`src/rtl/multicycle_ctrl_if.sv`:
```
// Control bundle between the multi-cycle controller and the datapath.
// The master side is the controller: it reads the instruction fields, the
// ALU zero flag and the memory ready strobe, and drives every select/enable.
//
// Memory handshake: MemRead/MemWrite act as the request (valid) and are held
// high continuously until the cycle in which mem_ready is 1. That cycle is
// the transfer cycle. The request drops, or moves to the next access, in the
// following cycle. mem_ready is ignored whenever no request is asserted.
interface multicycle_ctrl_if #(
  parameter int ALUOP_W = 4
);
  logic [5:0]         OpCode;
  logic [5:0]         Funct;
  logic               Zero;
  logic               mem_ready;

  logic               PCWrite;
  logic               PCWriteCond;
  logic               IorD;
  logic               MemRead;
  logic               MemWrite;
  logic               IRWrite;
  logic [1:0]         MemtoReg;
  logic [1:0]         RegDst;
  logic               RegWrite;
  logic               ExtOp;
  logic               LuiOp;
  logic               ALUSrcA;
  logic [1:0]         ALUSrcB;
  logic [ALUOP_W-1:0] ALUOp;
  logic [1:0]         PCSource;
  logic               instr_done;
  logic               illegal;

  modport master (
    input  OpCode, Funct, Zero, mem_ready,
    output PCWrite, PCWriteCond, IorD, MemRead, MemWrite, IRWrite,
           MemtoReg, RegDst, RegWrite, ExtOp, LuiOp, ALUSrcA, ALUSrcB,
           ALUOp, PCSource, instr_done, illegal
  );

  modport slave (
    output OpCode, Funct, Zero, mem_ready,
    input  PCWrite, PCWriteCond, IorD, MemRead, MemWrite, IRWrite,
           MemtoReg, RegDst, RegWrite, ExtOp, LuiOp, ALUSrcA, ALUSrcB,
           ALUOp, PCSource, instr_done, illegal
  );
endinterface

```
`src/rtl/multicycle_ctrl.sv`:
```
// Main control FSM of the multi-cycle MIPS CPU. Sequences IF/ID/EX/MEM/WB
// for each instruction and drives every datapath select and enable. Outputs
// are combinational from the current state and the decoded instruction, and
// they are forced to zero in any cycle where reset is low.
// Debug outputs: 'state' exposes the FSM state. 'pc_load' is the effective
// PC load, which is PCWrite, or PCWriteCond qualified by the Zero flag.
module multicycle_ctrl #(
  parameter int STATE_W = 3,
  parameter int ALUOP_W = 4
) (
  input  logic               clk,
  input  logic               reset,
  multicycle_ctrl_if.master  bus,
  output logic [STATE_W-1:0] state,
  output logic               pc_load
);

  typedef enum logic [STATE_W-1:0] {
    S_IF,
    S_ID,
    S_EX,
    S_MEM,
    S_WB
  } state_t;

  typedef enum logic [3:0] {
    C_R,
    C_JR,
    C_LW,
    C_SW,
    C_IALU,
    C_LUI,
    C_BEQ,
    C_J,
    C_JAL,
    C_ILL
  } cls_t;

  // Opcodes
  localparam logic [5:0] OP_R     = 6'h00;
  localparam logic [5:0] OP_J     = 6'h02;
  localparam logic [5:0] OP_JAL   = 6'h03;
  localparam logic [5:0] OP_BEQ   = 6'h04;
  localparam logic [5:0] OP_ADDI  = 6'h08;
  localparam logic [5:0] OP_ADDIU = 6'h09;
  localparam logic [5:0] OP_SLTI  = 6'h0a;
  localparam logic [5:0] OP_SLTIU = 6'h0b;
  localparam logic [5:0] OP_ANDI  = 6'h0c;
  localparam logic [5:0] OP_ORI   = 6'h0d;
  localparam logic [5:0] OP_LUI   = 6'h0f;
  localparam logic [5:0] OP_LW    = 6'h23;
  localparam logic [5:0] OP_SW    = 6'h2b;

  // R-type function codes
  localparam logic [5:0] F_SLL  = 6'h00;
  localparam logic [5:0] F_SRL  = 6'h02;
  localparam logic [5:0] F_SRA  = 6'h03;
  localparam logic [5:0] F_JR   = 6'h08;
  localparam logic [5:0] F_ADD  = 6'h20;
  localparam logic [5:0] F_ADDU = 6'h21;
  localparam logic [5:0] F_SUB  = 6'h22;
  localparam logic [5:0] F_SUBU = 6'h23;
  localparam logic [5:0] F_AND  = 6'h24;
  localparam logic [5:0] F_OR   = 6'h25;
  localparam logic [5:0] F_XOR  = 6'h26;
  localparam logic [5:0] F_NOR  = 6'h27;
  localparam logic [5:0] F_SLT  = 6'h2a;
  localparam logic [5:0] F_SLTU = 6'h2b;

  // ALUOp classes understood by ALU control
  localparam logic [ALUOP_W-1:0] ALU_ADD  = ALUOP_W'(0);
  localparam logic [ALUOP_W-1:0] ALU_SUB  = ALUOP_W'(1);
  localparam logic [ALUOP_W-1:0] ALU_RFN  = ALUOP_W'(2);
  localparam logic [ALUOP_W-1:0] ALU_AND  = ALUOP_W'(3);
  localparam logic [ALUOP_W-1:0] ALU_OR   = ALUOP_W'(4);
  localparam logic [ALUOP_W-1:0] ALU_SLT  = ALUOP_W'(5);
  localparam logic [ALUOP_W-1:0] ALU_SLTU = ALUOP_W'(6);

  state_t             cur_state;
  state_t             nxt_state;
  cls_t               cls;
  logic [ALUOP_W-1:0] imm_alu_op;
  logic               ext_op;
  logic               lui_op;
  logic               ext_sel;

  // Ungated control values, before the reset gate is applied
  logic               pc_write;
  logic               pc_write_cond;
  logic               i_or_d;
  logic               mem_read;
  logic               mem_write;
  logic               ir_write;
  logic [1:0]         mem_to_reg;
  logic [1:0]         reg_dst;
  logic               reg_write;
  logic               alu_src_a;
  logic [1:0]         alu_src_b;
  logic [ALUOP_W-1:0] alu_op;
  logic [1:0]         pc_source;
  logic               done;
  logic               bad_op;

  // Classify the instruction and pick the ALU class for immediate ops
  always_comb begin
    cls        = C_ILL;
    imm_alu_op = ALU_ADD;
    case (bus.OpCode)
      OP_R: begin
        case (bus.Funct)
          F_JR:                                    cls = C_JR;
          F_SLL, F_SRL, F_SRA,
          F_ADD, F_ADDU, F_SUB, F_SUBU,
          F_AND, F_OR, F_XOR, F_NOR,
          F_SLT, F_SLTU:                           cls = C_R;
          default:                                 cls = C_ILL;
        endcase
      end
      OP_LW:              cls = C_LW;
      OP_SW:              cls = C_SW;
      OP_ADDI, OP_ADDIU:  cls = C_IALU;
      OP_SLTI: begin
        cls        = C_IALU;
        imm_alu_op = ALU_SLT;
      end
      OP_SLTIU: begin
        cls        = C_IALU;
        imm_alu_op = ALU_SLTU;
      end
      OP_ANDI: begin
        cls        = C_IALU;
        imm_alu_op = ALU_AND;
      end
      OP_ORI: begin
        cls        = C_IALU;
        imm_alu_op = ALU_OR;
      end
      // lui has rs = $0, so an add passes the shifted immediate through
      OP_LUI:             cls = C_LUI;
      OP_BEQ:             cls = C_BEQ;
      OP_J:               cls = C_J;
      OP_JAL:             cls = C_JAL;
      default:            cls = C_ILL;
    endcase
  end

  // Logical immediates are zero-extended. Everything else is sign-extended.
  assign ext_op = !((bus.OpCode == OP_ANDI) || (bus.OpCode == OP_ORI));
  assign lui_op = (bus.OpCode == OP_LUI);

  // State register; reset forces a fresh fetch
  always_ff @(posedge clk) begin
    if (!reset) begin
      cur_state <= S_IF;
    end else begin
      cur_state <= nxt_state;
    end
  end

  // Next-state and per-state control decode
  always_comb begin
    nxt_state     = S_IF;
    pc_write      = 1'b0;
    pc_write_cond = 1'b0;
    i_or_d        = 1'b0;
    mem_read      = 1'b0;
    mem_write     = 1'b0;
    ir_write      = 1'b0;
    mem_to_reg    = 2'd0;
    reg_dst       = 2'd0;
    reg_write     = 1'b0;
    ext_sel       = 1'b0;
    alu_src_a     = 1'b0;
    alu_src_b     = 2'd0;
    alu_op        = ALU_ADD;
    pc_source     = 2'd0;
    done          = 1'b0;
    bad_op        = 1'b0;
    case (cur_state)
      S_IF: begin
        // PC + 4 is computed while the fetch is outstanding
        mem_read  = 1'b1;
        alu_src_b = 2'd1;
        if (bus.mem_ready) begin
          ir_write  = 1'b1;
          pc_write  = 1'b1;
          nxt_state = S_ID;
        end else begin
          nxt_state = S_IF;
        end
      end
      S_ID: begin
        // Branch target PC + (imm << 2) is parked in ALUOut speculatively
        ext_sel   = 1'b1;
        alu_src_b = 2'd3;
        case (cls)
          C_J: begin
            pc_write  = 1'b1;
            pc_source = 2'd2;
            done      = 1'b1;
            nxt_state = S_IF;
          end
          C_JAL: begin
            pc_write   = 1'b1;
            pc_source  = 2'd2;
            reg_write  = 1'b1;
            reg_dst    = 2'd2;
            mem_to_reg = 2'd2;
            done       = 1'b1;
            nxt_state  = S_IF;
          end
          C_ILL: begin
            bad_op    = 1'b1;
            done      = 1'b1;
            nxt_state = S_IF;
          end
          default: nxt_state = S_EX;
        endcase
      end
      S_EX: begin
        ext_sel   = 1'b1;
        alu_src_a = 1'b1;
        case (cls)
          C_R: begin
            alu_op    = ALU_RFN;
            nxt_state = S_WB;
          end
          C_JR: begin
            alu_op    = ALU_RFN;
            pc_write  = 1'b1;
            pc_source = 2'd3;
            done      = 1'b1;
            nxt_state = S_IF;
          end
          C_IALU, C_LUI: begin
            alu_src_b = 2'd2;
            alu_op    = imm_alu_op;
            nxt_state = S_WB;
          end
          C_LW, C_SW: begin
            alu_src_b = 2'd2;
            nxt_state = S_MEM;
          end
          C_BEQ: begin
            alu_op        = ALU_SUB;
            pc_write_cond = 1'b1;
            pc_source     = 2'd1;
            done          = 1'b1;
            nxt_state     = S_IF;
          end
          default: nxt_state = S_IF;
        endcase
      end
      S_MEM: begin
        // Request is held until the memory reports completion
        ext_sel   = 1'b1;
        i_or_d    = 1'b1;
        mem_read  = (cls == C_LW);
        mem_write = (cls == C_SW);
        if ((cls != C_LW) && (cls != C_SW)) begin
          nxt_state = S_IF;
        end else if (!bus.mem_ready) begin
          nxt_state = S_MEM;
        end else if (cls == C_LW) begin
          nxt_state = S_WB;
        end else begin
          done      = 1'b1;
          nxt_state = S_IF;
        end
      end
      S_WB: begin
        ext_sel   = 1'b1;
        reg_write = 1'b1;
        done      = 1'b1;
        nxt_state = S_IF;
        if (cls == C_LW) begin
          mem_to_reg = 2'd1;
        end else if (cls == C_R) begin
          reg_dst = 2'd1;
        end
      end
      default: nxt_state = S_IF;
    endcase
  end

  // While reset is low, every output is forced to 0. This also aborts any write in that cycle.
  assign bus.PCWrite     = reset & pc_write;
  assign bus.PCWriteCond = reset & pc_write_cond;
  assign bus.IorD        = reset & i_or_d;
  assign bus.MemRead     = reset & mem_read;
  assign bus.MemWrite    = reset & mem_write;
  assign bus.IRWrite     = reset & ir_write;
  assign bus.MemtoReg    = reset ? mem_to_reg : 2'd0;
  assign bus.RegDst      = reset ? reg_dst : 2'd0;
  assign bus.RegWrite    = reset & reg_write;
  assign bus.ExtOp       = reset & ext_sel & ext_op;
  assign bus.LuiOp       = reset & ext_sel & lui_op;
  assign bus.ALUSrcA     = reset & alu_src_a;
  assign bus.ALUSrcB     = reset ? alu_src_b : 2'd0;
  assign bus.ALUOp       = reset ? alu_op : '0;
  assign bus.PCSource    = reset ? pc_source : 2'd0;
  assign bus.instr_done  = reset & done;
  assign bus.illegal     = reset & bad_op;

  assign state   = cur_state;
  assign pc_load = reset & (pc_write | (pc_write_cond & bus.Zero));

endmodule

```
`src/flat_wrapper.sv`:
```
// flat-port wrapper written by rule: the top's interface ports become plain ports
module multicycle_ctrl_flat 
#(
  parameter int STATE_W = 3,
  parameter int ALUOP_W = 4
)
  (clk, reset, state, pc_load, bus_OpCode, bus_Funct, bus_Zero, bus_mem_ready, bus_PCWrite, bus_PCWriteCond, bus_IorD, bus_MemRead, bus_MemWrite, bus_IRWrite, bus_MemtoReg, bus_RegDst, bus_RegWrite, bus_ExtOp, bus_LuiOp, bus_ALUSrcA, bus_ALUSrcB, bus_ALUOp, bus_PCSource, bus_instr_done, bus_illegal);
  multicycle_ctrl_if #(.ALUOP_W(ALUOP_W)) bus_i ();
  input  logic clk;
  input  logic reset;
  output logic [STATE_W-1:0] state;
  output logic pc_load;
  input wire logic [$bits(bus_i.OpCode)-1:0] bus_OpCode;
  input wire logic [$bits(bus_i.Funct)-1:0] bus_Funct;
  input wire logic [$bits(bus_i.Zero)-1:0] bus_Zero;
  input wire logic [$bits(bus_i.mem_ready)-1:0] bus_mem_ready;
  output wire logic [$bits(bus_i.PCWrite)-1:0] bus_PCWrite;
  output wire logic [$bits(bus_i.PCWriteCond)-1:0] bus_PCWriteCond;
  output wire logic [$bits(bus_i.IorD)-1:0] bus_IorD;
  output wire logic [$bits(bus_i.MemRead)-1:0] bus_MemRead;
  output wire logic [$bits(bus_i.MemWrite)-1:0] bus_MemWrite;
  output wire logic [$bits(bus_i.IRWrite)-1:0] bus_IRWrite;
  output wire logic [$bits(bus_i.MemtoReg)-1:0] bus_MemtoReg;
  output wire logic [$bits(bus_i.RegDst)-1:0] bus_RegDst;
  output wire logic [$bits(bus_i.RegWrite)-1:0] bus_RegWrite;
  output wire logic [$bits(bus_i.ExtOp)-1:0] bus_ExtOp;
  output wire logic [$bits(bus_i.LuiOp)-1:0] bus_LuiOp;
  output wire logic [$bits(bus_i.ALUSrcA)-1:0] bus_ALUSrcA;
  output wire logic [$bits(bus_i.ALUSrcB)-1:0] bus_ALUSrcB;
  output wire logic [$bits(bus_i.ALUOp)-1:0] bus_ALUOp;
  output wire logic [$bits(bus_i.PCSource)-1:0] bus_PCSource;
  output wire logic [$bits(bus_i.instr_done)-1:0] bus_instr_done;
  output wire logic [$bits(bus_i.illegal)-1:0] bus_illegal;
  assign bus_i.OpCode = bus_OpCode;
  assign bus_i.Funct = bus_Funct;
  assign bus_i.Zero = bus_Zero;
  assign bus_i.mem_ready = bus_mem_ready;
  assign bus_PCWrite = bus_i.PCWrite;
  assign bus_PCWriteCond = bus_i.PCWriteCond;
  assign bus_IorD = bus_i.IorD;
  assign bus_MemRead = bus_i.MemRead;
  assign bus_MemWrite = bus_i.MemWrite;
  assign bus_IRWrite = bus_i.IRWrite;
  assign bus_MemtoReg = bus_i.MemtoReg;
  assign bus_RegDst = bus_i.RegDst;
  assign bus_RegWrite = bus_i.RegWrite;
  assign bus_ExtOp = bus_i.ExtOp;
  assign bus_LuiOp = bus_i.LuiOp;
  assign bus_ALUSrcA = bus_i.ALUSrcA;
  assign bus_ALUSrcB = bus_i.ALUSrcB;
  assign bus_ALUOp = bus_i.ALUOp;
  assign bus_PCSource = bus_i.PCSource;
  assign bus_instr_done = bus_i.instr_done;
  assign bus_illegal = bus_i.illegal;
  multicycle_ctrl #(.STATE_W(STATE_W), .ALUOP_W(ALUOP_W)) u_core (.clk(clk), .reset(reset), .bus(bus_i), .state(state), .pc_load(pc_load));
endmodule
```
`config.mk`:
```
export PLATFORM = asap7
export DESIGN_NAME = multicycle_ctrl_flat
export DESIGN_NICKNAME = d
export VERILOG_FILES = /design/src/rtl/multicycle_ctrl_if.sv /design/src/rtl/multicycle_ctrl.sv /design/src/flat_wrapper.sv
export SDC_FILE = /design/constraint.sdc
export NUM_CORES = 1
export LEC_CHECK = 0
export BUFFER_PORTS_ARGS = -buffer_cell BUFx2_ASAP7_75t_R
export CORE_ASPECT_RATIO = 1.4
export CORE_MARGIN = 1
export CORE_UTILIZATION = 50
export CORNER = BC
export CTS_CLUSTER_DIAMETER = 5
export CTS_CLUSTER_SIZE = 28
export DETAILED_ROUTE_END_ITERATION = 8
export MAX_ROUTING_LAYER = M5
export PLACE_DENSITY = 0.92
export SLEW_MARGIN = 20
export SYNTH_ARGS = -nofsm -noshare
export SYNTH_HDL_FRONTEND = slang
export SYNTH_SLANG_ARGS = --single-unit
```
`constraint.sdc`:
```
# times in ps, capacitances in fF
create_clock -name clk -period 510 [get_ports clk]
set_input_delay 76.5 -clock clk [delete_from_list [all_inputs] [get_ports clk]]
set_output_delay 76.5 -clock clk [all_outputs]
set_load 2 [all_outputs]
```
`asap7_excerpts/config.mk`:
```
# Excerpt of asap7/config.mk
# The design's config.mk overrides what is set with ?=.
export DONT_USE_CELLS          = *x1p*_ASAP7* *xp*_ASAP7*
export DONT_USE_CELLS          += SDF* ICG*
export MIN_ROUTING_LAYER       ?= M2
export MIN_CLK_ROUTING_LAYER   ?= M4
export MAX_ROUTING_LAYER       ?= M7
```
`asap7_excerpts/tech.lef`:
```
# Excerpt of asap7/lef/asap7_tech_1x_201209.lef
LAYER M2
  TYPE ROUTING ;
  DIRECTION HORIZONTAL ;
  WIDTH 0.018 ;
  PITCH 0.045 0.036 ;
END M2
LAYER M3
  TYPE ROUTING ;
  DIRECTION VERTICAL ;
  PITCH 0.036 ;
  WIDTH 0.018 ;
END M3
LAYER M4
  TYPE ROUTING ;
  DIRECTION HORIZONTAL ;
  PITCH 0.048 ;
  WIDTH 0.024 ;
END M4
LAYER M5
  TYPE ROUTING ;
  DIRECTION VERTICAL ;
  PITCH 0.048 ;
  WIDTH 0.024 ;
END M5
LAYER M6
  TYPE ROUTING ;
  DIRECTION HORIZONTAL ;
  PITCH 0.064 ;
  WIDTH 0.032 ;
END M6
LAYER M7
  TYPE ROUTING ;
  DIRECTION VERTICAL ;
  PITCH 0.064 ;
  WIDTH 0.032 ;
  TYPE ROUTING ;
  DIRECTION VERTICAL ;
END M7
# Excerpt of asap7/lef/asap7sc7p5t_28_R_1x_220121a.lef
SITE asap7sc7p5t
  CLASS CORE ;
  SIZE 0.054 BY 0.270 ;
END asap7sc7p5t
```
`asap7_excerpts/setRC.tcl`:
```
# Excerpt of asap7/setRC.tcl
# kohm/um and fF/um, for estimates until the routed wires are extracted.
set_layer_rc -layer M2 -resistance 4.62311E-02 -capacitance 1.84542E-01
set_layer_rc -layer M3 -resistance 3.63251E-02 -capacitance 1.53955E-01
set_layer_rc -layer M4 -resistance 2.03083E-02 -capacitance 1.89434E-01
set_layer_rc -layer M5 -resistance 1.93005E-02 -capacitance 1.71593E-01
set_layer_rc -layer M6 -resistance 1.18619E-02 -capacitance 1.76146E-01
set_layer_rc -layer M7 -resistance 1.25311E-02 -capacitance 1.47030E-01
set_wire_rc -signal -resistance 3.23151E-02 -capacitance 1.73323E-01
set_wire_rc -clock -resistance 5.13971E-02 -capacitance 1.44549E-01
```
`asap7_excerpts/cells.lib`:
```
/* Parts of the Liberty data used for synthesis and timing (excerpt, values as in the source). It
   holds, for a selection of cell families, the type with the most total area after synthesis of run
   1. Some cells of the worst setup path after synthesis of run 1 are included. Some of that path's
   arcs have their delay table, with only the index points near the path's slews and loads. Where
   several tables fit an arc's edges, the slowest sets its delay; tables that set no delay on this
   path are left out. Units and nominal conditions, the same in each file, are given once. Other
   cells, attributes and tables are omitted. */
/* asap7/lib/NLDM/asap7sc7p5t_AO_RVT_FF_nldm_211120.lib.gz */
library (asap7sc7p5t_AO_RVT_FF_nldm_211120) {
  delay_model : table_lookup;
  capacitive_load_unit (1,ff);
  leakage_power_unit : "1pW";
  time_unit : "1ps";
  voltage_unit : "1V";
  nom_temperature : 0;
  nom_voltage : 0.77;
  operating_conditions (PVT_0P77V_0C) {
    process : 1;
    temperature : 0;
    voltage : 0.77;
  }
  lu_table_template (delay_template_7x7_x1) {
    variable_1 : input_net_transition;
    variable_2 : total_output_net_capacitance;
  }
  cell (AO21x1_ASAP7_75t_R) {
    area : 0.08748;
    leakage_power () {
      value : 82.0151;
    }
    pin (Y) {
      direction : output;
      function : "(A1 * A2) + (B)";
    }
    pin (A1) {
      direction : input;
      capacitance : 0.620008;
    }
    pin (A2) {
      direction : input;
      capacitance : 0.634173;
    }
    pin (B) {
      direction : input;
      capacitance : 0.634463;
    }
  }
  cell (AO22x1_ASAP7_75t_R) {
    area : 0.13122;
    pin (Y) {
      direction : output;
      function : "(A1 * A2) + (B1 * B2)";
      timing () {
        related_pin : "B2";
        timing_sense : positive_unate;
        timing_type : combinational;
        when : "(!A1 * A2 * B1)";
        cell_fall (delay_template_7x7_x1) {
          index_1 ("10, 20");
          index_2 ("1.44, 2.88");
          values ( \
            "20.8743, 24.8632", \
            "23.885, 27.8604" \
          );
        }
      }
    }
    pin (A1) {
      direction : input;
      capacitance : 0.415121;
    }
    pin (A2) {
      direction : input;
      capacitance : 0.451093;
    }
    pin (B1) {
      direction : input;
      capacitance : 0.439486;
    }
    pin (B2) {
      direction : input;
      capacitance : 0.466129;
    }
  }
}
/* asap7/lib/NLDM/asap7sc7p5t_INVBUF_RVT_FF_nldm_220122.lib.gz */
library (asap7sc7p5t_INVBUF_RVT_FF_nldm_211120) {
  lu_table_template (delay_template_7x7_x1) {
    variable_1 : input_net_transition;
    variable_2 : total_output_net_capacitance;
  }
  cell (BUFx4f_ASAP7_75t_R) {
    area : 0.11664;
    pin (Y) {
      direction : output;
      function : "A";
      timing () {
        related_pin : "A";
        timing_sense : positive_unate;
        timing_type : combinational;
        cell_fall (delay_template_7x7_x1) {
          index_1 ("5, 10");
          index_2 ("5.76, 11.52, 23.04");
          values ( \
            "15.0062, 18.7808, 25.7411", \
            "16.6978, 20.4654, 27.4395" \
          );
        }
      }
    }
    pin (A) {
      direction : input;
      capacitance : 1.08995;
    }
  }
}
/* asap7/lib/NLDM/asap7sc7p5t_OA_RVT_FF_nldm_211120.lib.gz */
library (asap7sc7p5t_OA_RVT_FF_nldm_211120) {
  lu_table_template (delay_template_7x7_x1) {
    variable_1 : input_net_transition;
    variable_2 : total_output_net_capacitance;
  }
  cell (OA211x2_ASAP7_75t_R) {
    area : 0.11664;
    leakage_power () {
      value : 109.87;
    }
    pin (Y) {
      direction : output;
      function : "(A1 * B * C) + (A2 * B * C)";
      timing () {
        related_pin : "A2";
        timing_sense : positive_unate;
        timing_type : combinational;
        cell_fall (delay_template_7x7_x1) {
          index_1 ("10, 20");
          index_2 ("1.44, 2.88, 5.76");
          values ( \
            "23.5575, 26.3436, 30.8953", \
            "26.6167, 29.4031, 33.9049" \
          );
        }
      }
    }
    pin (A1) {
      direction : input;
      capacitance : 0.541166;
    }
    pin (A2) {
      direction : input;
      capacitance : 0.570419;
    }
    pin (B) {
      direction : input;
      capacitance : 0.437017;
    }
    pin (C) {
      direction : input;
      capacitance : 0.447261;
    }
  }
}
/* asap7/lib/NLDM/asap7sc7p5t_SIMPLE_RVT_FF_nldm_211120.lib.gz */
library (asap7sc7p5t_SIMPLE_RVT_FF_nldm_250407) {
  lu_table_template (delay_template_7x7) {
    variable_1 : input_net_transition;
    variable_2 : total_output_net_capacitance;
  }
  cell (AND3x1_ASAP7_75t_R) {
    area : 0.08748;
    cell_leakage_power : 64.4823;
    leakage_power () {
      value : 64.4823;
    }
    pin (Y) {
      direction : output;
      function : "(A * B * C)";
    }
    pin (A) {
      direction : input;
      capacitance : 0.653322;
    }
    pin (B) {
      direction : input;
      capacitance : 0.612447;
    }
    pin (C) {
      direction : input;
      capacitance : 0.645417;
    }
  }
  cell (AND4x1_ASAP7_75t_R) {
    area : 0.10206;
    pin (Y) {
      direction : output;
      function : "(A * B * C * D)";
      timing () {
        related_pin : "C";
        timing_sense : positive_unate;
        timing_type : combinational;
        cell_fall (delay_template_7x7) {
          index_1 ("10, 20");
          index_2 ("1.44, 2.88, 5.76");
          values ( \
            "15.187, 18.7223, 25.4877", \
            "18.114, 21.6733, 28.4533" \
          );
        }
      }
    }
    pin (A) {
      direction : input;
      capacitance : 0.65759;
    }
    pin (B) {
      direction : input;
      capacitance : 0.613859;
    }
    pin (C) {
      direction : input;
      capacitance : 0.612111;
    }
    pin (D) {
      direction : input;
      capacitance : 0.630056;
    }
  }
  cell (OR3x1_ASAP7_75t_R) {
    area : 0.08748;
    pin (Y) {
      direction : output;
      function : "(A) + (B) + (C)";
      timing () {
        related_pin : "C";
        timing_sense : positive_unate;
        timing_type : combinational;
        cell_fall (delay_template_7x7) {
          index_1 ("10, 20");
          index_2 ("0.72, 1.44");
          values ( \
            "20.6325, 23.1986", \
            "22.3352, 24.8895" \
          );
        }
      }
    }
    pin (A) {
      direction : input;
      capacitance : 0.653695;
    }
    pin (B) {
      direction : input;
      capacitance : 0.613187;
    }
    pin (C) {
      direction : input;
      capacitance : 0.646268;
    }
  }
  cell (OR4x1_ASAP7_75t_R) {
    area : 0.10206;
    pin (Y) {
      direction : output;
      function : "(A) + (B) + (C) + (D)";
      timing () {
        related_pin : "B";
        timing_sense : positive_unate;
        timing_type : combinational;
        cell_fall (delay_template_7x7) {
          index_1 ("5, 10, 20");
          index_2 ("0.72, 1.44");
          values ( \
            "23.7375, 26.6206", \
            "24.6858, 27.5613", \
            "26.8262, 29.6945" \
          );
        }
      }
    }
    pin (A) {
      direction : input;
      capacitance : 0.65693;
    }
    pin (B) {
      direction : input;
      capacitance : 0.613645;
    }
    pin (C) {
      direction : input;
      capacitance : 0.612334;
    }
    pin (D) {
      direction : input;
      capacitance : 0.630443;
    }
  }
}
/* asap7/lib/NLDM/asap7sc7p5t_SEQ_RVT_FF_nldm_220123.lib */
library (asap7sc7p5t_SEQ_RVT_FF_nldm_220123) {
  cell (DFFHQNx1_ASAP7_75t_R) {
    area : 0.2916;
    leakage_power () {
      value : 150.698;
    }
    pin (QN) {
      direction : output;
      function : "IQN";
    }
    pin (CLK) {
      direction : input;
      capacitance : 0.52201;
    }
    pin (D) {
      direction : input;
      capacitance : 0.62135;
    }
    ff (IQN,IQNN) {
      clocked_on : "CLK";
      next_state : "!D";
    }
  }
}
```
# Word level (Yosys, flattened, before mapping)
# Memories as Yosys holds them, arrays and structs flattened.
# Index checks and enable logic that the tools add are counted.
[totals] ff_bits=3 rom_bits=128 in_bits=16 output_inout_bits=28 wordCells=110 memories=1
[memory_table] name="(name not given)" depth=64 word_bits=2 read_ports=1 rd_ports_with_merged_regs=0 write_ports=0 line="multicycle_ctrl.sv:110" text="case (bus.Funct)"
[classes] eq_ne=27 muxes=49 bitwise=16 reduce_logical=16
[ops] cell="$eq A6 B4 Y1 const B" count=7
[ops] cell="$pmux W4 S8" count=1
[ops] cell="$pmux W3 S4" count=2
[ops] cell="$mux W1" count=21
[ops] cell="$mux W2" count=9
[ops] cell="$eq A4 B3 Y1 const B" count=4
[ops] cell="$pmux W2 S2" count=4
[ops] cell="$and A1 B1 Y1" count=15
[ops] cell="$eq A6 B2 Y1 const B" count=2
[ops] cell="$eq A6 B6 Y1 const B" count=2
[ops] cell="$reduce_or A2 Y1" count=5
[ops] cell="$mux W3" count=3
[ops] cell="$pmux W3 S3" count=1
[ops] cell="$eq A4 B2 Y1 const B" count=2
[ops] cell="$eq A4 B4 Y1 const B" count=2
[ops] cell="$mux W4" count=2
[ops] cell="$ne A4 B2 Y1 const B" count=2
[ops] cell="$reduce_or A4 Y1" count=2
[ops] cell="$eq A3 B2 Y1 const B" count=2
[ops] cell="$eq A6 B3 Y1 const B" count=1
[ops] cell="$logic_not A6 Y1" count=1
[ops] cell="$pmux W2 S3" count=1
[ops] cell="$pmux W3 S2" count=1
[ops] cell="$reduce_or A3 Y1" count=2
[ops] cell="other kinds (13)" count=14

# Longest topological paths before layout
# Gate-level depths: netlist of run 1.
[logic_depth] ltp_word=9 ltp_mapped=7 ltp_nobuf=6

# Worst setup path after synthesis of run 1
# Ideal clock, no wire load.
[synth_timing] path_type="input to output" from="input port bus_OpCode[3]" to="output port bus_ALUOp[2]" t_arrival_ps=234.9 required_ps=433.5 setup_slack_ps=198.6 cell_stages=7 n_path_buf=1 path_cell_list="BUFx4f -> OR4x1 -> OR3x1 -> AO221x2 -> AND4x1 -> AO22x1 -> OA211x2"
[synth_between] elab_chain_cells=8 word_cells_on_any_way=26 cone_classes="eq/ne (16); mux (5); reduce/logical (5)"
[synth_rtl] element="start: declaration" line="flat_wrapper.sv:13" text="input wire logic [$bits(bus_i.OpCode)-1:0] bus_OpCode;"
[synth_rtl] element="$eq A6 B4 Y1" line="multicycle_ctrl.sv:108" text="case (bus.OpCode)"
[synth_rtl] element="$reduce_or A6 Y1 (no source line)"
[synth_rtl] element="$pmux W4 S8" line="multicycle_ctrl.sv:108"
[synth_rtl] element="$eq A4 B1 Y1 (tied with other cells)" line="multicycle_ctrl.sv:223" text="case (cls)"
[synth_rtl] element="$reduce_or A2 Y1 (no source line)"
[synth_rtl] element="$pmux W3 S3 *" line="multicycle_ctrl.sv:223"
[synth_rtl] element="$mux W4 *" line="multicycle_ctrl.sv:179" text="case (cur_state)"
[synth_rtl] element="$mux W4 *" line="multicycle_ctrl.sv:300" text="assign bus.ALUOp = reset ? alu_op : '0;"
[synth_rtl] element="end: declaration" line="flat_wrapper.sv:30" text="output wire logic [$bits(bus_i.ALUOp)-1:0] bus_ALUOp;"
# Mark *: on every way between the ends. The rest lies on a longest branch, timed or not.

# Worst setup path after layout of run 1
[layout_timing] from="input port bus_OpCode[2]" to="output port bus_ALUOp[2]"
# Same word-level chain as after synthesis.

# Use of the excerpt's cells after synthesis of run 1
[synth_cell_usage] cell="AND3x1" count=18 area_um2=1.575
[synth_cell_usage] cell="DFFHQNx1" count=3 area_um2=0.875
[synth_cell_usage] cell="OA211x2" count=7 area_um2=0.816
[synth_cell_usage] cell="AND4x1" count=6 area_um2=0.612
[synth_cell_usage] cell="AO21x1" count=7 area_um2=0.612
[synth_cell_usage] cell="AO22x1" count=3 area_um2=0.394
[synth_cell_usage] cell="OR4x1" count=3 area_um2=0.306
[synth_cell_usage] cell="OR3x1" count=3 area_um2=0.262
[synth_cell_usage] cell="BUFx4f" count=2 area_um2=0.233
[synth_cell_usage] cell="types not in the excerpt (25)" count=81 area_um2=7.757
[synth_cell_usage] cell="total" count=133 area_um2=13.443

# Worst setup path after synthesis of run 1, arc by arc
# Ideal clock, no wire load.
[synth_launch] path_type="input to output" port_arrival_ps=76.5
[synth_path_arcs] cell="BUFx4f" arc="A -> Y" edges="fall -> fall" in_slew_ps=0.0 output_load_fF=5.86 cell_delay_ps=13.4
[synth_path_arcs] cell="OR4x1" arc="B -> Y" edges="fall -> fall" in_slew_ps=10.6 output_load_fF=1.22 cell_delay_ps=26.8
[synth_path_arcs] cell="OR3x1" arc="C -> Y" edges="fall -> fall" in_slew_ps=12.5 output_load_fF=1.07 cell_delay_ps=22.3
[synth_path_arcs] cell="AO221x2" arc="C -> Y" edges="fall -> fall" in_slew_ps=10.3 output_load_fF=2.34 cell_delay_ps=28.7
[synth_path_arcs] cell="AND4x1" arc="C -> Y" edges="fall -> fall" in_slew_ps=12.7 output_load_fF=1.75 cell_delay_ps=16.8
[synth_path_arcs] cell="AO22x1" arc="B2 -> Y" edges="fall -> fall" in_slew_ps=11.2 output_load_fF=2.44 cell_delay_ps=24.0
[synth_path_arcs] cell="OA211x2" arc="A2 -> Y" edges="fall -> fall" in_slew_ps=16.3 output_load_fF=2.00 cell_delay_ps=26.6
[synth_path_end] t_arrival_ps=234.9 required_ps=433.5 setup_slack_ps=198.6

==> flow_summary.json, run 1 <==
{
  "synth_seq_cells": 3,
  "seqPwrFrac_pct": 18.2,
  "skew_ps": 1.52,
  "syn_nets": 149,
  "dr.pass1.iters": 4,
  "crit_buf_inv": 2,
  "drtIter0Drc": 36,
  "core_um2": 25.7,
  "hold_viol_final": 0,
  "combinationalPowerShare_pct": 52.4,
  "design_area_um2": 17.0,
  "synth-seq-area-share_pct": 6.51,
  "fmax_ghz": 2.90,
  "grt-ovfl-total": 0,
  "leakagePower_uw": 0.0116,
  "grt_start_max_net_pins": 14,
  "dpl_cell_area_um2": 16.7,
  "grt-busiest-layer": "M3",
  "htree_levels": 1,
  "numCtsBuffers": 3,
  "cp_max_fo": 11,
  "start_kind": "input port",
  "clk_pin_slew_ps": 9,
  "synth_top_area_share_pct": 11.7,
  "drv_cap": 0,
  "final.period_utilization_pct": 67.5,
  "dpl.hpwl_um": 289,
  "synth_area_leaders": "AND3x1, AND2x2, DFFHQNx1",
  "pre_cts_slack_ps": 167,
  "synth_commonest_cells": "AND3x1, AND2x2, INVx1",
  "grtUsagem3_pct": 18.9,
  "slew_headroom_pct": 85.2,
  "yosysUniqueCellTypes": 34,
  "grt_usage_pct": 10.4,
  "yosys_warnings": 1,
  "grt_pass1_wl_um": 550,
  "initial_core_util_pct": 52.4,
  "pin_count": 44,
  "slowest_stage": "OR4x1",
  "place_congestion": 0.539,
  "required_ps": 434,
  "ant_nets": 0,
  "intPower_uw": 32.8,
  "slowest_delay_ps": 31,
  "p_per_area_mw_per_mm2": 3140,
  "postSynthAreaPerCell_um2": 0.101,
  "async_flop_share_pct": 0,
  "num_vias": 1338,
  "yosys.area.top_type": "AND3x1",
  "synth_ff_type": "DFFHQNx1",
  "cts_buffer_depth": 2,
  "crit_path_end_kind": "output port",
  "ir_worst_vdd_mv": 1.29,
  "wl_per_cell_um": 1.56,
  "rsz0062_at_grt": "false",
  "cp_common_cell": "BUFx2",
  "min_period_ps": 344,
  "holdBufCountCts": 0,
  "cts_tree": "done",
  "p_sw_uw": 20.7,
  "die_area_um2": 51.9,
  "finalSetupViolCount": 0,
  "worst_pin_slew_ps": 47.4,
  "slew_viol_final": 0,
  "grt_pass1_vias": 1298,
  "cp_top_family": "compound AO/OA/AOI/OAI gates",
  "crit_type": "in2out",
  "outcome": "completed",
  "ctsResizeCount": 0,
  "area_growth_pct": 26.7,
  "fp.dieH_um": 8.14,
  "arrival_ps": 268,
  "drive_above_1_share_pct": 54.4,
  "syn_inst": 133,
  "nNetsFinal": 186,
  "cts_setup_buffers": 0,
  "setup_tns_ps": 0,
  "clock_latency_ps": 26,
  "drc": 0,
  "cp_cell_sequence": "BUFx2 -> OR4x1 -> OR3x1 -> AO221x2 -> AND4x1 -> AO22x1 -> OA211x2 -> BUFx2",
  "cts-root-buf": "BUFx2",
  "clkPwrFrac_pct": 29.5,
  "clock_sinks": 3,
  "worst_slack_ps": 166,
  "synth.most_common_cell": "AND3x1",
  "routed_wl_um": 332,
  "viasPerCell": 6.28,
  "grt_util_m2_pct": 14.2,
  "row_count": 22,
  "antenna_cells": 0,
  "synth_area_um2": 13.4,
  "p_sw_share_pct": 38.7,
  "die_x_um": 6.38,
  "hp-class": "reg2reg",
  "largest_reg_flops": 3,
  "use_m4_pct": 2.09,
  "io_buffer_count": 42
}
## final timing paths
check                       start         endpoint  slack, ps  depth (start not counted)
hold / removal    u_core.state[2]  u_core.state[0]         71                          1
setup / recovery    bus_OpCode[2]     bus_ALUOp[2]        166                          8
hold reg to reg   u_core.state[2]  u_core.state[0]         71                          1
setup reg to reg  u_core.state[1]  u_core.state[2]        336                          6
## cells in the final DEF (no fill, tap or decap), drive strengths merged
cell type / n
AND2: 16
BUF: 46
INV: 13
AND3: 18
AO21: 8
OAI21: 3
OA211: 7
OA21: 7
AO22: 3
TIELO: 1
OR4: 4
DFFHQN: 3
NOR2: 5
AND4: 6
OR5: 1
NAND2: 6
AOI211: 1
AOI21: 2
OR2: 7
AO31: 1
OA31: 1
AO32: 1
OR3: 3
AO221: 2
XNOR2: 2
AND5: 2
## per-layer routing
| metal | share of wire [%] | routed length [um] |
|---|---|---|
| M2 | 35 | 117 |
| M3 | 54 | 180 |
| M4 | 5.4 | 18 |
| M5 | 4.5 | 15 |
| M6 | 0 | 0 |
| M7 | 0 | 0 |
## power groups by stage
stage	Combinational [uW]	Sequential, uW	Clock [uW]
3_5_place_dp	27.9	9.91	0
2_1_floorplan	23.0	9.83	0
6_report	28.0	9.71	15.8
3_3_place_gp	27.4	9.89	0
4_1_cts	27.9	9.71	15.8
5_1_grt	29.1	9.74	16.8
## worst register-to-register path, stage delays in order (launching register included)
cell      delay (ps)
DFFHQNx1          47
INVx2             14
AND3x1            26
AND2x4            20
AND3x1            19
AO22x1            23
OR2x2             18
## cell type report
class	instances	area [um2]
tie	1	0.0437
multi-input combinational	106	10.9
inverter	13	0.583
clock buffer	4	0.292
sequential	3	0.875
timing repair buffer	42	3.06
tap	44	1.28
fill	168	8.63
## stage by stage
step / total power (uW) / util, % / instances / hold slack [ps]
CTS: 53.5 / 66.4 / 213 / 70.1
global route: 55.6 / 66.4 / 213 / 72.6
global placement: 37.3 / 65.2 / 209 / 68.1
floorplan: 32.8 / - / 133 / 61.6
detailed placement: 37.8 / 65.2 / 209 / 69.8
finish: 53.5 / 66.4 / 213 / 71.1
## kinds of logic after synthesis
family          share of synthesized area (%)
simple gates                             46.7
compound gates                           31.9
flops                                    6.51
xor+xnor                                 2.39
other cells                             0.325
buf+inv                                  12.1
No activity file was read; power rests on OpenSTA's default activity.
==> run 2: changes to the inputs <==
--- a/config.mk
+++ b/config.mk
@@ -8,13 +8,13 @@
 export BUFFER_PORTS_ARGS = -buffer_cell BUFx2_ASAP7_75t_R
 export CORE_ASPECT_RATIO = 1.4
 export CORE_MARGIN = 1
-export CORE_UTILIZATION = 50
+export CORE_UTILIZATION = 45
 export CORNER = BC
 export CTS_CLUSTER_DIAMETER = 5
 export CTS_CLUSTER_SIZE = 28
 export DETAILED_ROUTE_END_ITERATION = 8
 export MAX_ROUTING_LAYER = M5
-export PLACE_DENSITY = 0.92
+export PLACE_DENSITY = 0.88
 export SLEW_MARGIN = 20
 export SYNTH_ARGS = -nofsm -noshare
 export SYNTH_HDL_FRONTEND = slang
==> constraint.sdc (replaced) <==
# times in ps, capacitances in fF
create_clock -name clk -period 290 [get_ports clk]
set_input_delay 43.5 -clock clk [delete_from_list [all_inputs] [get_ports clk]]
set_output_delay 43.5 -clock clk [all_outputs]
set_load 2 [all_outputs]
==> flow_summary.json, run 2 (synthesis gave the netlist of run 1 again) <==
{
  "nNetsFinal": 188,
  "start_kind": "input port",
  "n_fill_cell": 188,
  "row_count": 23,
  "die_x_um": 6.62,
  "clock_sinks": 3,
  "holdWs_ps": 44.7,
  "io_buffer_count": 42,
  "routed_wl_um": 337,
  "slew_headroom_pct": 85.2,
  "grt_start_max_net_pins": 14,
  "drv_cap": 0,
  "crit_path_end_kind": "output port",
  "pre_cts_slack_ps": 15.4,
  "grt-ovfl-total": 0,
  "die_area_um2": 56.0,
  "min_period_ps": 276,
  "dr.pass1.iters": 4,
  "clock_latency_ps": 26,
  "slew_viol_final": 0,
  "ant_nets": 0,
  "skew_ps": 1.56,
  "final_cell_mix": "BUFx2, AND3x1, AND2x2",
  "hp-class": "in2reg",
  "num_vias": 1351,
  "viasPerCell": 6.23,
  "grt_usage_pct": 9.70,
  "arrival_ps": 232,
  "setup_tns_ps": 0,
  "fmax_ghz": 3.63,
  "place_congestion": 0.530,
  "pin_count": 44,
  "outcome": "completed",
  "wl_per_cell_um": 1.55,
  "cts_buffer_depth": 2,
  "power_uw": 94.8,
  "grt_pass1_vias": 1318,
  "crit_type": "in2out",
  "cts_setup_buffers": 0,
  "grt_pass1_wl_um": 544,
  "initial_core_util_pct": 47.2,
  "antenna_cells": 0,
  "htree_levels": 1,
  "drtIter0Drc": 24,
  "hold_viol_final": 0,
  "core_um2": 28.5,
  "worst_pin_slew_ps": 47.3,
  "drc": 0,
  "layout.cells.non_filler": 217,
  "holdBufCountCts": 0,
  "cts-root-buf": "BUFx2",
  "leakagePower_uw": 0.0117,
  "ir_worst_vdd_mv": 2.62,
  "fp.dieH_um": 8.47,
  "final.period_utilization_pct": 95.1,
  "finalSetupViolCount": 0,
  "rsz0062_at_grt": "false",
  "cp_max_fo": 10,
  "p_per_area_mw_per_mm2": 5490,
  "worst_slack_ps": 14.2,
  "drive_above_1_share_pct": 55.0,
  "dp_cells": 213,
  "cts_tree": "done",
  "area_growth_pct": 28.4,
  "layout_commonest_cell": "BUFx2",
  "numCtsBuffers": 3,
  "largest_reg_flops": 3,
  "required_ps": 247,
  "clk_pin_slew_ps": 9,
  "dpl.hpwl_um": 298,
  "ctsResizeCount": 0
}
-- run 2: cell types whose count changed in the layout (fill, tap and decap cells not counted), sizes merged --
cell,change
BUF,+2
-- run 2: power by group --
group | switching [uW] | internal [uW] | leakage (uW)
clock | 9.41 | 18.0 | 0.000174
sequential | 0.702 | 16.4 | 0.000491
combinational | 26.4 | 23.9 | 0.0110
-- run 2: cell type report --
class,count,area (um2),area share (%)
tie,1,0.0437,0.253
sequential,3,0.875,5.07
multi-input combinational,106,10.9,63.1
clock buffer,4,0.292,1.69
tap,46,1.34,7.77
inverter,13,0.583,3.38
timing repair buffer,44,3.24,18.8
-- run 2: metal layers --
metal  track usage [%]  wire length (um)  share of wire (%)
M7                   -                 0                  0
M3                17.4               181                 54
M4                1.93                29                8.6
M5                2.32                13                3.9
M2                14.0               113                 34
M6                   -                 0                  0
-- run 2: final timing paths --
path                    from         endpoint  slack (ps)  cells after the start
min            bus_mem_ready  u_core.state[2]          45                      3
min reg2reg  u_core.state[2]  u_core.state[1]          71                      1
max            bus_OpCode[3]     bus_ALUOp[2]          14                      8
max reg2reg  u_core.state[2]  u_core.state[2]         118                      5
-- run 2: stage by stage --
stage	instance area (um2)	utilization, %
floorplan	13.4	-
global placement	17.0	59.5
detailed placement	17.0	59.5
CTS	17.3	60.6
global route	17.3	60.6
finish	17.3	60.6
-- run 2: worst max-delay path: stages --
cell and delay, ps:
BUFx2 19, OR4x1 30, OR3x1 23, AO221x2 29, AND4x1 19, AO22x1 26, OA211x2 25, BUFx2 16
==> run 3: changes to the inputs <==
--- a/config.mk
+++ b/config.mk
@@ -6,7 +6,7 @@
 export NUM_CORES = 1
 export LEC_CHECK = 0
 export BUFFER_PORTS_ARGS = -buffer_cell BUFx2_ASAP7_75t_R
-export CORE_ASPECT_RATIO = 1.4
+export CORE_ASPECT_RATIO = 1.25
 export CORE_MARGIN = 1
 export CORE_UTILIZATION = 45
 export CORNER = BC
==> flow_summary.json, run 3 (synthesis gave the netlist of run 1 again) <==
{
  "outcome": "completed",
  "pre_cts_slack_ps": 16.5,
  "min_period_ps": 276,
  "setup_tns_ps": 0,
  "die_area_um2": 55.9,
  "slew_viol_final": 0,
  "clk_pin_slew_ps": 8,
  "cts_setup_buffers": 0,
  "reg2reg_slack_ps": 117,
  "slowest_delay_ps": 30,
  "skew_ps": 1.31,
  "place_congestion": 0.553,
  "area_growth_pct": 28.0,
  "ctsResizeCount": 0,
  "cp_max_fo": 10,
  "drt-m2-wl_um": 116,
  "wl_per_cell_um": 1.54,
  "holdBufCountCts": 0,
  "grt-ovfl-total": 0,
  "worst_slack_ps": 14.3,
  "use_m4_pct": 2.48,
  "grt_start_max_net_pins": 14,
  "layout_commonest_cell": "BUFx2",
  "drive_above_1_share_pct": 55.0,
  "viasPerCell": 6.47,
  "design_area_um2": 17.2,
  "initial_core_util_pct": 46.6,
  "nNetsFinal": 188,
  "dpl_cell_area_um2": 16.9,
  "ir_worst_vdd_mv": 3.40,
  "seqPwrFrac_pct": 18.0,
  "finalSetupViolCount": 0,
  "crit_path_end_kind": "output port",
  "final_cell_mix": "BUFx2, AND3x1, AND2x2",
  "crit_type": "in2out",
  "slowest_stage": "OR4x1",
  "final.period_utilization_pct": 95.1,
  "intPower_uw": 58.3,
  "cts_buffer_depth": 2,
  "ant_nets": 0,
  "numCtsBuffers": 3,
  "pin_count": 44,
  "cts-root-buf": "BUFx2",
  "dpl.hpwl_um": 287,
  "worst_pin_slew_ps": 46.7,
  "arrival_ps": 232,
  "clock_latency_ps": 26,
  "io_buffer_count": 42,
  "cp-startpoint": "bus_OpCode[3]",
  "largest_reg_flops": 3,
  "fmax_ghz": 3.63,
  "p_sw_share_pct": 38.5,
  "dr_wl_m4_um": 30,
  "grt_util_m2_pct": 14.6,
  "grt_usage_pct": 9.43,
  "drtIter0Drc": 19,
  "n_fill_cell": 196,
  "drv_cap": 0,
  "htree_levels": 1,
  "antenna_cells": 0,
  "slew_headroom_pct": 85.4,
  "wl_m3_um": 172,
  "core_um2": 28.9,
  "row_count": 22,
  "p_per_area_mw_per_mm2": 5510,
  "required_ps": 247,
  "critical_path.reg2reg.endpoint": "u_core.state[2]",
  "grt_pass1_wl_um": 546,
  "rsz0062_at_grt": "false",
  "combinationalPowerShare_pct": 53.0,
  "leakagePower_uw": 0.0117,
  "routed_wl_um": 332,
  "cp_cell_sequence": "BUFx2 -> OR4x1 -> OR3x1 -> AO221x2 -> AND4x1 -> AO22x1 -> OA211x2 -> BUFx2",
  "clkPwrFrac_pct": 29.0,
  "grt-busiest-layer": "M3",
  "grt_pass1_vias": 1237,
  "drc": 0,
  "hold_viol_final": 0,
  "cts_tree": "done",
  "num_vias": 1391,
  "cp-endpoint": "bus_ALUOp[2]",
  "start_kind": "input port",
  "dr.pass1.iters": 2,
  "ff2ff_path_depth": 6,
  "hp-class": "in2reg",
  "die_x_um": 6.89,
  "fp.dieH_um": 8.11,
  "grtUsagem3_pct": 15.6,
  "cp_common_cell": "BUFx2",
  "r2r_start": "u_core.state[1]",
  "clock_sinks": 3,
  "p_sw_uw": 36.5
}
==> run 3: cell counts in the layout (fill, tap and decap cells not counted) <==
No cell type changed its count.
==> run 3: cell type report <==
| class | instances | area (um2) | share of cell area (%) |
|---|---|---|---|
| Inverter | 13 | 0.583 | 3.39 |
| Multi-Input combinational cell | 106 | 10.9 | 63.3 |
| Clock buffer | 4 | 0.292 | 1.69 |
| Tap cell | 44 | 1.28 | 7.46 |
| Tie cell | 1 | 0.0437 | 0.254 |
| Timing Repair Buffer | 44 | 3.24 | 18.8 |
| Sequential cell | 3 | 0.875 | 5.08 |
==> run 3: through the flow <==
stage	std cells	total power (uW)	hold slack, ps	utilization (%)
after floorplan	133	57.7	56.8	-
after global placement	211	66.6	67.2	58.6
after detailed placement	211	67.3	68.3	58.6
after CTS	215	95.0	43.7	59.6
after global routing	215	98.2	44.5	59.6
final	215	94.8	44.2	59.6
==> run 3: critical path, delay by kind of cell <==
family	cells	cell delay, ps
and+or+nand+nor	3	72
AOI/OAI and AO/OA	3	80
buffers and inverters	2	35
==> run 3: worst min-delay path by stage <==
stage,start,end,depth (start not counted)
after floorplan,bus_mem_ready,u_core.state[2],2
after global placement,u_core.state[2],u_core.state[0],1
after detailed placement,u_core.state[2],u_core.state[1],1
after CTS,bus_mem_ready,u_core.state[2],3
after global routing,bus_mem_ready,u_core.state[2],3
final,bus_mem_ready,u_core.state[2],3
==> run 3: metal layers <==
layer / up-vias / part of all wire [%]
M4: 19 / 9.0
M3: 107 / 52
M5: 0 / 4.2
M1: 554 / -
M7: - / 0
M6: 0 / 0
M2: 711 / 35
==> run 3: power groups by stage <==
stage               Clock (uW)  Combinational [uW]  Sequential [uW]
CTS                       28.0                50.0             17.1
global route              29.1                52.1             17.1
floorplan                    0                40.4             17.3
detailed placement           0                49.9             17.4
finish                    27.5                50.2             17.1
global placement             0                49.2             17.4
